[config.mk]
export PLATFORM = asap7
export DESIGN_NAME = fetch_stage
export DESIGN_NICKNAME = d
export VERILOG_FILES = /design/src/rtl/fetch_pkg.sv /design/src/rtl/fetch_fifo.sv /design/src/rtl/fetch_stage.sv
export SDC_FILE = /design/constraint.sdc
export NUM_CORES = 1
export LEC_CHECK = 0
export ABC_AREA = 1
export BUFFER_PORTS_ARGS = -buffer_cell BUFx4_ASAP7_75t_R
export CORE_MARGIN = 1
export CORE_UTILIZATION = 30
export CORNER = WC
export DETAILED_ROUTE_END_ITERATION = 7
export PLACE_DENSITY_LB_ADDON = 0.12
export SYNTH_ARGS = -nofsm -noshare
export SYNTH_HDL_FRONTEND = slang
export SYNTH_SLANG_ARGS = --single-unit
[constraint.sdc]
# times in ps, capacitances in fF
create_clock -name clk -period 570 [get_ports clk]
set_input_delay 57 -clock clk [delete_from_list [all_inputs] [get_ports clk]]
set_output_delay 57 -clock clk [all_outputs]
set_load 2 [all_outputs]
[src/rtl/fetch_pkg.sv]
// fetch_pkg: shared widths, FSM state type and fetch buffer entry layout for the fetch stage
package fetch_pkg;
  localparam int XLEN = 32;
  localparam int INSTR_BYTES = 4;
  typedef enum logic {RUN, DRAIN} fetch_state_t;
  typedef struct packed {
    logic [XLEN-1:0] pc;
    logic [XLEN-1:0] instr;
  } fetch_entry_t;
endpackage

[src/rtl/fetch_fifo.sv]
// fetch_fifo: sync FIFO (clk, rst, flush_i, push_i/wdata_i, pop_i/rdata_o, full_o, empty_o, count_o); push allowed when full if popping, rdata_o is 0 when empty
module fetch_fifo #(
  parameter int W = 32,
  parameter int DEPTH = 2
) (
  input  logic                     clk,
  input  logic                     rst,
  input  logic                     flush_i,
  input  logic                     push_i,
  input  logic [W-1:0]             wdata_i,
  input  logic                     pop_i,
  output logic [W-1:0]             rdata_o,
  output logic                     full_o,
  output logic                     empty_o,
  output logic [$clog2(DEPTH):0]   count_o
);
  localparam int AW = $clog2(DEPTH);
  localparam int CW = AW + 1;
  logic [W-1:0] mem_q [DEPTH];
  logic [AW-1:0] wr_q, rd_q;
  logic [CW-1:0] cnt_q;
  logic do_push, do_pop;
  assign full_o = cnt_q == CW'(DEPTH);
  assign empty_o = cnt_q == '0;
  assign count_o = cnt_q;
  assign do_pop = pop_i & ~empty_o;
  assign do_push = push_i & (~full_o | do_pop);
  assign rdata_o = empty_o ? '0 : mem_q[rd_q];
  always_ff @(posedge clk) begin
    if (rst || flush_i) begin
      wr_q <= '0;
      rd_q <= '0;
      cnt_q <= '0;
    end else begin
      if (do_push) wr_q <= wr_q + 1'b1;
      if (do_pop) rd_q <= rd_q + 1'b1;
      cnt_q <= cnt_q + CW'(do_push) - CW'(do_pop);
    end
  end
  always_ff @(posedge clk) if (do_push) mem_q[wr_q] <= wdata_i;
endmodule

[src/rtl/fetch_stage.sv]
// fetch_stage: credit-limited instruction fetch (pc_cur -> pc_next/pc_we, imem req/resp, redirect, if_* decode handshake) with RUN/DRAIN FSM
module fetch_stage
  import fetch_pkg::*;
#(
  parameter int DEPTH = 2
) (
  input  logic            clk,
  input  logic            rst,
  input  logic [XLEN-1:0] pc_cur,
  output logic [XLEN-1:0] pc_next,
  output logic            pc_we,
  output logic            imem_req_valid,
  input  logic            imem_req_ready,
  output logic [XLEN-1:0] imem_req_addr,
  input  logic            imem_resp_valid,
  input  logic [XLEN-1:0] imem_resp_data,
  input  logic            redirect_valid,
  input  logic [XLEN-1:0] redirect_pc,
  output logic            if_valid,
  input  logic            if_ready,
  output logic [XLEN-1:0] if_pc,
  output logic [XLEN-1:0] if_instr
);
  localparam int CW = $clog2(DEPTH) + 1;
  fetch_state_t state_q, state_d;
  logic [CW-1:0] out_q, out_d, buf_cnt, tag_cnt;
  logic active_q, accept, resp, resp_run, pop;
  logic buf_empty, buf_full, tag_empty, tag_full;
  logic [XLEN-1:0] tag_pc;
  fetch_entry_t head, wr_entry;
  logic unused;
  assign unused = ^{buf_full, tag_empty, tag_full, tag_cnt};
  assign imem_req_addr = pc_cur;
  // active_q holds requests off for one cycle after reset so the post-reset cycle is quiet
  assign imem_req_valid = ~rst & active_q & (state_q == RUN) & ~redirect_valid & ((out_q + buf_cnt) < CW'(DEPTH));
  assign accept = imem_req_valid & imem_req_ready;
  assign pc_we = ~rst & (redirect_valid | accept);
  assign pc_next = redirect_valid ? redirect_pc : pc_cur + XLEN'(INSTR_BYTES);
  // responses are only meaningful while something is outstanding
  assign resp = imem_resp_valid & (out_q != '0);
  assign resp_run = resp & (state_q == RUN);
  assign if_valid = ~rst & ~buf_empty;
  assign pop = if_valid & if_ready;
  assign if_pc = if_valid ? head.pc : '0;
  assign if_instr = if_valid ? head.instr : '0;
  assign wr_entry = '{pc: tag_pc, instr: imem_resp_data};
  assign out_d = out_q + CW'(accept) - CW'(resp);
  assign state_d = (out_d == '0) ? RUN : redirect_valid ? DRAIN : state_q;
  always_ff @(posedge clk) begin
    if (rst) begin
      state_q <= RUN;
      out_q <= '0;
      active_q <= 1'b0;
    end else begin
      state_q <= state_d;
      out_q <= out_d;
      active_q <= 1'b1;
    end
  end
  fetch_fifo #(.W($bits(fetch_entry_t)), .DEPTH(DEPTH)) u_buf (
    .clk(clk), .rst(rst), .flush_i(redirect_valid),
    .push_i(resp_run), .wdata_i(wr_entry), .pop_i(pop),
    .rdata_o(head), .full_o(buf_full), .empty_o(buf_empty), .count_o(buf_cnt)
  );
  fetch_fifo #(.W(XLEN), .DEPTH(DEPTH)) u_tag (
    .clk(clk), .rst(rst), .flush_i(redirect_valid),
    .push_i(accept), .wdata_i(pc_cur), .pop_i(resp_run),
    .rdata_o(tag_pc), .full_o(tag_full), .empty_o(tag_empty), .count_o(tag_cnt)
  );
endmodule

==> flow_summary_export.csv, run 1 <==
group,metric,value,unit
detailed_routing,drc_errors,0,
min_path,hp-start,"pc_cur[17]",
setup_path,crit_top_cell,"BUFx4",
synth,async_flop_share,0,
setup_path,crit_type,"reg2out",
clock_network,clkSinkCount,206,
clock_network,htreeDepth,1,
clock_network,clock_path_buffers,3,
setup_path,timing.rr.start,"u_buf.count_o[0]",
synth,synth_area_leaders,"DFFHQNx1 38%, NOR2x1 13%, AO21x1 11%, NAND2x1 8.1%, INVx1 4.7%",
setup_path,cp_max_fo,32,
place,routabilityCongestion,0.540,
timing,rsz0062_at_grt,"true",
timing,slew_viol_final,0,
synth,synth-simple-area-share,0.276,
synth,synth_top_flop_cell,"DFFHQNx1",
synth,avgSynthCellArea,0.117,sq um
setup_path,r2r_cells,10,
setup_path,required,513,ps
global_routing,gr-usage-all-layers,0.0715,
setup_path,endpoint_kind,"output pin",
synth,ys_ff_latch,206,
cells_and_area,regArea,60.1,sq um
setup_path,critPathTopFamily,"buffers and inverters",
synth,yosysWarnings,1,
power,ir_drop,1.95,mV
min_path,hold_path_depth,2,
setup_path,startpoint_type,"register",
timing,worst_pin_slew,215,ps
setup_path,critical_path.slowest_cell,"DFFHQNx1",
synth,synth_xor_area_frac,0.0201,
clock_network,path_clk_slew,22,ps
cells_and_area,postLayoutCoreUtil,0.365,
detailed_routing,drt_wl_total,3770,microns
floorplan,rows,85,
timing,finalHoldViolations,0,
floorplan,die_width,25.1,microns
cells_and_area,layout_commonest_cell,"BUFx4",
cells_and_area,drive_gt1_frac,0.316,
timing,finalSetupViolations,0,
clock_network,cts_tree,"built",
clock_network,cts_made_buffers,14,
job,maxCapViolCount,0,
synth,syn-num-nets,1465,
setup_path,path_buf_inv,4,
detailed_routing,drt_iter0_drc,133,
timing,fmax,1800,MHz
global_routing,grt_pass1_vias,10600,
timing,skew,10.2,ps
run_status,status,"completed",
global_routing,grt_pass1_wl,5740,microns
cells_and_area,num_antenna_cells,0,
cells_and_area,area_delta_synth_final,20.9,%
synth,yosysTopAreaCellShare,0.376,
place,dp_hpwl,2770,microns
clock_network,cts_root_buffer,"BUFx8",
synth,synth_top_area_cell,"DFFHQNx1",
power,finalPower,1.27,mW
power,swShare,0.280,
synth,synth-seq-area-share,0.376,
floorplan,pin_count,233,
detailed_routing,vias,11400,
timing,layout_min_cycle_time,556,ps
synth,synth_comb_area_leader,"simple AND/OR/NAND/NOR gates",
timing,relSlewSlack,0.328,
power,p_sw,355,uW
cells_and_area,final_nets,1704,
power,p_seq_frac,0.484,
setup_path,reg2reg_slack,55,ps
place,dp.cells,1689,
floorplan,core_area,528,sq um
clock_network,clock_latency,116,ps
cells_and_area,nFillCells,2644,
min_path,hold_class,"in2reg",
global_routing,grt_max_degree,38,
floorplan,dieArea,628,sq um
detailed_routing,viasPerCell,6.41,
detailed_routing,routedWlPerCell,2.12,microns
power,p_comb_frac,0.300,
synth,synth_fa_ha_area_frac,0,
power,p_leak,2650,nW
floorplan,start_util,0.302,
setup_path,slowest_delay,89,ps
global_routing,grt-ovfl-total,0,
power,power_density,6560,nW/um^2
place,portBuffers,232,
cells_and_area,finalInstanceArea,193,sq um
synth,synth_area,160,sq um
place,place_area,182,sq um
synth,synth_compound_area_frac,0.218,
setup_path,crit_chain,"BUFx2 -> AOI21x1 -> BUFx4 -> NAND2x1 -> INVx1 -> BUFx4",
setup_path,worstPathArrival,499,ps
setup_path,reg2reg_to,"u_buf.mem_q[1][8]",
synth,synth_cell_type_count,32,
detailed_routing,dr.pass1.iters,4,
cells_and_area,final_cell_mix,"233 x BUFx4, 231 x NOR2x1, 204 x AO21x1, 203 x DFFHQNx1, 168 x INVx1",
min_path,hold_end,"u_tag.mem_q[0][17]",
cells_and_area,final_cells,1779,
synth,synth_cells,1363,
power,p_int,908,uW
detailed_routing,postRouteAntennaNets,0,
power,pwr-share-clk,0.217,
floorplan,die_y,25.1,microns
timing,finalCritPeriodShare,0.975,
cells_and_area,multi_input_area,82.2,sq um
-- worst register-to-register path: stages, from the launching register on --
cell and delay, ps:
DFFHQNx1 90, BUFx2 49, AOI21x1 31, NAND2x1 35, NAND2x1 22, OA21x2 48
NAND2x1 32, INVx4 55, BUFx6f 71, NOR2x1 37, AO21x1 36
-- logic make-up after synthesis --
logic type | count (synthesis)
DFF | 206
buffers and inverters | 287
and+or+nand+nor | 495
xor gates and xnor gates | 20
AOI/OAI and AO/OA | 355
-- cell type report --
class | instances | share of cell area
Timing Repair Buffer | 336 | 0.168
Sequential cell | 206 | 0.312
Inverter | 174 | 0.0402
Multi-Input combinational cell | 870 | 0.426
Clock inverter | 1 | 0.000378
Clock buffer | 22 | 0.0283
Tap cell | 170 | 0.0257
-- power by group through the flow --
stage	clock, mW	combinational [mW]	sequential (mW)
floorplan	0	0.318	0.618
global placement	0	0.373	0.625
detailed placement	0	0.374	0.624
CTS	0.281	0.382	0.613
global route	0.290	0.402	0.618
finish	0.274	0.379	0.612
-- through the flow --
stage	hold WS, ps	TNS (ps)	setup WS, ps
finish	7.65	0	14.5
global placement	79.1	0	70.5
global route	1.72	-3.96	-3.88
floorplan	55.0	0	96.7
detailed placement	80.2	0	65.9
CTS	2.53	0	2.66
-- synthesized netlist by cell type, types with 8 or more instances --
| cell type | n |
|---|---|
| INVx1 | 170 |
| OAI21x1 | 37 |
| OA211x2 | 32 |
| AOI21x1 | 12 |
| BUFx3 | 14 |
| DFFHQNx1 | 206 |
| AO21x1 | 204 |
| AND3x1 | 61 |
| BUFx2 | 84 |
| AND2x2 | 22 |
| NAND2x1 | 148 |
| XOR2x2 | 16 |
| AO22x1 | 8 |
| NOR2x1 | 231 |
| OA21x2 | 60 |
| AND4x1 | 13 |
-- how the worst max path moves through the flow --
stage	from	to	slack (ps)	depth (start not counted)
after floorplan	out_q[1]	u_tag.mem_q[0][1]	97	9
after global placement	pc_cur[2]	pc_next[20]	71	8
after detailed placement	pc_cur[4]	pc_next[31]	66	9
after CTS	u_buf.count_o[0]	if_instr[27]	3	6
after global routing	u_buf.count_o[0]	if_instr[26]	-4	6
final	u_buf.count_o[0]	if_instr[0]	14	6
-- sequential cells by signal, summed over array words and instances (netlist names), named ones only --
signal	cells
state_q	1
u_tag.wr_q	1
u_buf.mem_q	128
out_q	2
u_buf.wr_q	1
u_tag.rd_q	1
u_buf.rd_q	1
u_tag.mem_q	64
active_q	1
u_buf.count_o	2
u_tag.count_o	2
-- layer usage --
layer  vias to the layer above  global-route usage  routed length (microns)
M3                         461               0.131                     1600
M6                           0                   0                        0
M1                        4788                   -                        -
M4                          91              0.0261                      334
M5                           0              0.0137                       97
M7                           -                   0                        0
M2                        6063               0.180                     1740
-- what timing repair did --
action                     CTS  global route
hold buffers                66             0
hold endpoints to repair    83             0
resized for setup            1             3
setup buffers                1             0
setup endpoints to repair   16            35
gates cloned                 0             0
Power figures use the tool's default switching activity.
==> run 2, diff against run 1 <==
--- a/config.mk
+++ b/config.mk
@@ -12,6 +12,7 @@
 export CORNER = WC
 export DETAILED_ROUTE_END_ITERATION = 7
 export PLACE_DENSITY_LB_ADDON = 0.12
+export RECOVER_POWER = 100
 export SYNTH_ARGS = -nofsm -noshare
 export SYNTH_HDL_FRONTEND = slang
 export SYNTH_SLANG_ARGS = --single-unit
==> flow_summary_export.csv, run 2 (same netlist as run 1, synthesis figures left out) <==
group,metric,value,unit
detailed_routing,m3WireLength,1610,microns
detailed_routing,drt_iter0_drc,130,
clock_network,cts_made_buffers,14,
timing,finalHoldViolations,0,
cells_and_area,largest_reg_flops,128,
floorplan,dieArea,628,sq um
clock_network,clock_latency,116,ps
job,maxCapViolCount,0,
detailed_routing,drt_wl_total,3780,microns
clock_network,path_clk_slew,22,ps
power,p_leak,2620,nW
run_status,status,"completed",
clock_network,cts_root_buffer,"BUFx8",
detailed_routing,postRouteAntennaNets,0,
timing,relSlewSlack,0.326,
setup_path,startpoint_type,"register",
cells_and_area,final_nets,1704,
power,power_density,6570,nW/um^2
timing,skew,10.3,ps
detailed_routing,wl_m2,1740,microns
floorplan,core_area,528,sq um
timing,setup_ws,13.0,ps
floorplan,pin_count,233,
timing,layout_min_cycle_time,557,ps
global_routing,grt_max_degree,38,
detailed_routing,dr.pass1.iters,4,
cells_and_area,final_cell_mix,"232 x BUFx4, 231 x NOR2x1, 204 x AO21x1, 203 x DFFHQNx1, 169 x INVx1",
global_routing,grt_pass1_wl,5740,microns
detailed_routing,wl_m4,327,microns
setup_path,cp_max_fo,32,
place,place_ws,65.9,ps
clock_network,htreeDepth,1,
place,portBuffers,232,
timing,fin_tns_setup,0,ps
clock_network,clkSinkCount,206,
floorplan,rows,85,
setup_path,required,513,ps
cells_and_area,regMostFlops,"u_buf.mem_q",
cells_and_area,area_delta_synth_final,20.4,%
min_path,hold_class,"in2reg",
timing,finalCritPeriodShare,0.977,
setup_path,crit_type,"reg2out",
clock_network,cts_tree,"built",
detailed_routing,routedWlPerCell,2.12,microns
global_routing,grt_pass1_vias,10600,
power,ir_drop,1.95,mV
detailed_routing,vias,11400,
timing,slew_viol_final,0,
floorplan,start_util,0.302,
place,dp_hpwl,2770,microns
floorplan,die_width,25.1,microns
place,routabilityCongestion,0.540,
detailed_routing,drc_errors,0,
cells_and_area,layout_commonest_cell,"BUFx4",
timing,worst_pin_slew,216,ps
timing,rsz0062_at_grt,"true",
clock_network,clock_path_buffers,3,
detailed_routing,viasPerCell,6.40,
timing,fmax,1800,MHz
global_routing,gr-usage-all-layers,0.0715,
cells_and_area,reg_top3,"u_buf.mem_q: 128 flops, u_tag.mem_q: 64 flops",
setup_path,endpoint_kind,"output pin",
cells_and_area,drive_gt1_frac,0.313,
setup_path,worstPathArrival,500,ps
floorplan,die_y,25.1,microns
timing,finalSetupViolations,0,
global_routing,grt-ovfl-total,0,
cells_and_area,num_antenna_cells,0,
==> run 2: layer usage <==
metal / vias up / share of wire / GRT usage
M1: 4788 / - / -
M2: 6054 / 0.46 / 0.180
M3: 457 / 0.43 / 0.131
M4: 91 / 0.087 / 0.0261
M5: 0 / 0.026 / 0.0137
M6: 0 / 0 / 0
M7: - / 0 / 0
==> run 2: stage by stage <==
stage / hold slack, ps / instance area (sq um) / total power, mW / cells / util
5_1_grt: 1.01 / 192 / 1.31 / 1779 / 0.364
6_report: 6.41 / 192 / 1.26 / 1779 / 0.364
4_1_cts: 2.53 / 193 / 1.28 / 1779 / 0.365
3_5_place_dp: 80.2 / 182 / 0.998 / 1689 / 0.346
3_3_place_gp: 79.1 / 182 / 0.997 / 1689 / 0.346
2_1_floorplan: 55.0 / 160 / 0.936 / 1363 / -
==> run 2: critical path, cell delays in order (launching register included) <==
cell	delay [ps]
DFFHQNx1	89
BUFx2	46
AOI21x1	25
BUFx4	88
NAND2x1	46
INVx1	20
BUFx4	44
==> run 2: where the power goes <==
| group | internal (mW) | switching (mW) |
|---|---|---|
| Sequential | 0.539 | 0.0724 |
| Clock | 0.154 | 0.119 |
| Combinational | 0.214 | 0.162 |
==> run 2: path summary, 6_finish.rpt <==
path	from	to	slack [ps]	cells past startpoint
max	u_buf.count_o[0]	if_instr[0]	13	6
min	pc_cur[17]	u_tag.mem_q[0][17]	6	2
max reg2reg	u_buf.count_o[1]	u_tag.mem_q[0][28]	24	9
min reg2reg	u_tag.mem_q[1][25]	u_tag.mem_q[1][25]	81	1
==> run 2: timing repair <==
action / CTS / global route
hold buffers: 66 / 0
pin swaps: 0 / 0
setup buffers: 1 / 0
setup endpoints to repair: 16 / 35
gates resized for setup: 1 / 3
endpoints found under the hold margin: 83 / 0
==> run 2: cell type report <==
class                   count  area, sq um
multi-input cells         870         82.0
inverters                 174         7.73
fillers                  2656          336
well taps                 170         4.96
clock buffers              22         5.47
repair buffers            336         31.9
flip-flops and latches    206         60.1
clock inverters             1       0.0729
==> run 3, diff against run 2 <==
--- a/config.mk
+++ b/config.mk
@@ -6,7 +6,7 @@
 export NUM_CORES = 1
 export LEC_CHECK = 0
 export ABC_AREA = 1
-export BUFFER_PORTS_ARGS = -buffer_cell BUFx4_ASAP7_75t_R
+export BUFFER_PORTS_ARGS = -buffer_cell BUFx2_ASAP7_75t_R
 export CORE_MARGIN = 1
 export CORE_UTILIZATION = 30
 export CORNER = WC
==> flow_summary_export.csv, run 3 (same netlist as run 1, synthesis figures left out) <==
group,metric,value,unit
cells_and_area,num_antenna_cells,0,
global_routing,gr-usage-all-layers,0.0717,
timing,worst_pin_slew,241,ps
job,maxCapViolCount,0,
timing,finalHoldViolations,0,
setup_path,endpoint_kind,"output pin",
place,dp_hpwl,2740,microns
place,routabilityCongestion,0.545,
timing,relSlewSlack,0.247,
clock_network,htreeDepth,1,
cells_and_area,reg_top3,"u_buf.mem_q: 128 flops, u_tag.mem_q: 64 flops",
timing,fin_tns_setup,0,ps
cells_and_area,final_cell_mix,"337 x BUFx2, 231 x NOR2x1, 204 x AO21x1, 203 x DFFHQNx1, 171 x INVx1",
detailed_routing,drc_errors,0,
timing,slew_viol_final,0,
detailed_routing,postRouteAntennaNets,0,
setup_path,crit_chain,"INVx1 -> BUFx5 -> NOR2x1 -> OAI21x1 -> INVx1 -> BUFx2",
place,dp.cells,1687,
cells_and_area,final_nets,1716,
min_path,hold_class,"in2reg",
floorplan,start_util,0.302,
power,ir_drop,1.81,mV
global_routing,grt_pass1_wl,5770,microns
setup_path,startpoint_type,"register",
timing,finalSetupViolations,0,
place,place_ws,44.5,ps
timing,skew,10.2,ps
clock_network,clock_path_buffers,3,
cells_and_area,regMostFlops,"u_buf.mem_q",
detailed_routing,dr.pass1.iters,3,
floorplan,rows,85,
clock_network,path_clk_slew,23,ps
cells_and_area,nFillCells,2729,
setup_path,crit_type,"reg2out",
place,portBuffers,232,
setup_path,critPathTopFamily,"buffers and inverters",
clock_network,clkSinkCount,206,
cells_and_area,postLayoutCoreUtil,0.352,
timing,fmax,1860,MHz
setup_path,cp_max_fo,32,
floorplan,dieArea,628,sq um
detailed_routing,routedWlPerCell,2.12,microns
cells_and_area,drive_gt1_frac,0.318,
setup_path,required,513,ps
timing,layout_min_cycle_time,537,ps
power,p_leak,2380,nW
detailed_routing,viasPerCell,6.46,
cells_and_area,final_cells,1791,
global_routing,grt-ovfl-total,0,
global_routing,grt_max_degree,47,
cells_and_area,area_delta_synth_final,16.6,%
detailed_routing,drt_iter0_drc,223,
floorplan,die_y,25.1,microns
floorplan,core_area,528,sq um
cells_and_area,layout_commonest_cell,"BUFx2",
timing,whs,2.99,ps
floorplan,pin_count,233,
timing,finalCritPeriodShare,0.942,
detailed_routing,vias,11600,
global_routing,grt_pass1_vias,10700,
run_status,status,"completed",
clock_network,clock_latency,116,ps
timing,rsz0062_at_grt,"false",
timing,setup_ws,33.2,ps
floorplan,die_width,25.1,microns
detailed_routing,drt_wl_total,3800,microns
clock_network,cts_made_buffers,14,
clock_network,cts_tree,"built",
setup_path,critical_path.slowest_cell,"DFFHQNx3",
clock_network,cts_root_buffer,"BUFx8",
setup_path,crit_top_cell,"INVx1",
setup_path,slowest_delay,129,ps
power,power_density,6640,nW/um^2
cells_and_area,multi_input_area,82.1,sq um
setup_path,path_buf_inv,4,
cells_and_area,largest_reg_flops,128,
setup_path,worstPathArrival,480,ps
cells_and_area,regArea,60.1,sq um
-- run 3: cell types whose count changed in the layout (fill, tap and decap cells not counted) --
cell	delta
BUFx3	-3
BUFx5	-1
INVx2	-2
INVx1	+2
BUFx24	-1
NAND2x2	+2
BUFx4	-232
BUFx8	-1
BUFx4f	-3
BUFx2	+249
BUFx6f	+4
NAND2x1	-2
-- run 3: layout make-up --
type / instances / share of cell area
clock buffer: 22 / 0.0270
clock inverter: 1 / 0.000392
inverter: 174 / 0.0414
multi-input combinational: 870 / 0.441
sequential: 206 / 0.323
tap: 170 / 0.0266
timing repair buffer: 348 / 0.140
-- run 3: tightest hold or removal path, cell delays in order --
cell   delay [ps]
BUFx2          19
BUFx2          34
INVx1          25
-- run 3: metrics by stage --
step	total power [mW]	instance area, sq um
after global routing	1.28	186
after global placement	0.985	175
after CTS	1.25	186
after detailed placement	0.984	175
final	1.24	186
after floorplan	0.936	160
-- run 3: power by group --
| group | internal (mW) | leakage (nW) | total (mW) | switching [mW] |
|---|---|---|---|---|
| clock | 0.140 | 105 | 0.258 | 0.119 |
| sequential | 0.539 | 632 | 0.611 | 0.0716 |
| combinational | 0.202 | 1640 | 0.366 | 0.162 |
-- run 3: worst paths after layout --
| kind | end | slack (ps) | start | cells after the start |
|---|---|---|---|---|
| setup / recovery | if_pc[13] | 33 | register | 6 |
| hold / removal | active_q | 3 | rst | 3 |
| setup reg to reg | u_buf.mem_q[0][52] | 37 | u_buf.count_o[0] | 9 |
| hold reg to reg | u_tag.mem_q[1][25] | 80 | u_tag.mem_q[1][25] | 1 |
-- run 3: repair_timing --
action / in CTS / in global routing
hold buffers: 70 / 6
resized for setup: 2 / 3
endpoints found under the setup margin: 21 / 18
setup buffers: 5 / 0
endpoints found under the hold margin: 113 / 6
gates cloned: 0 / 0
-- run 3: metal layers --
layer  vias to the layer above  wire length [microns]  global-route usage
M1                        4812                      -                   -
M2                        6188                   1760               0.183
M3                         470                   1640               0.132
M4                          96                    309              0.0234
M5                           0                     85              0.0119
M6                           0                      0                   0
M7                           -                      0                   0
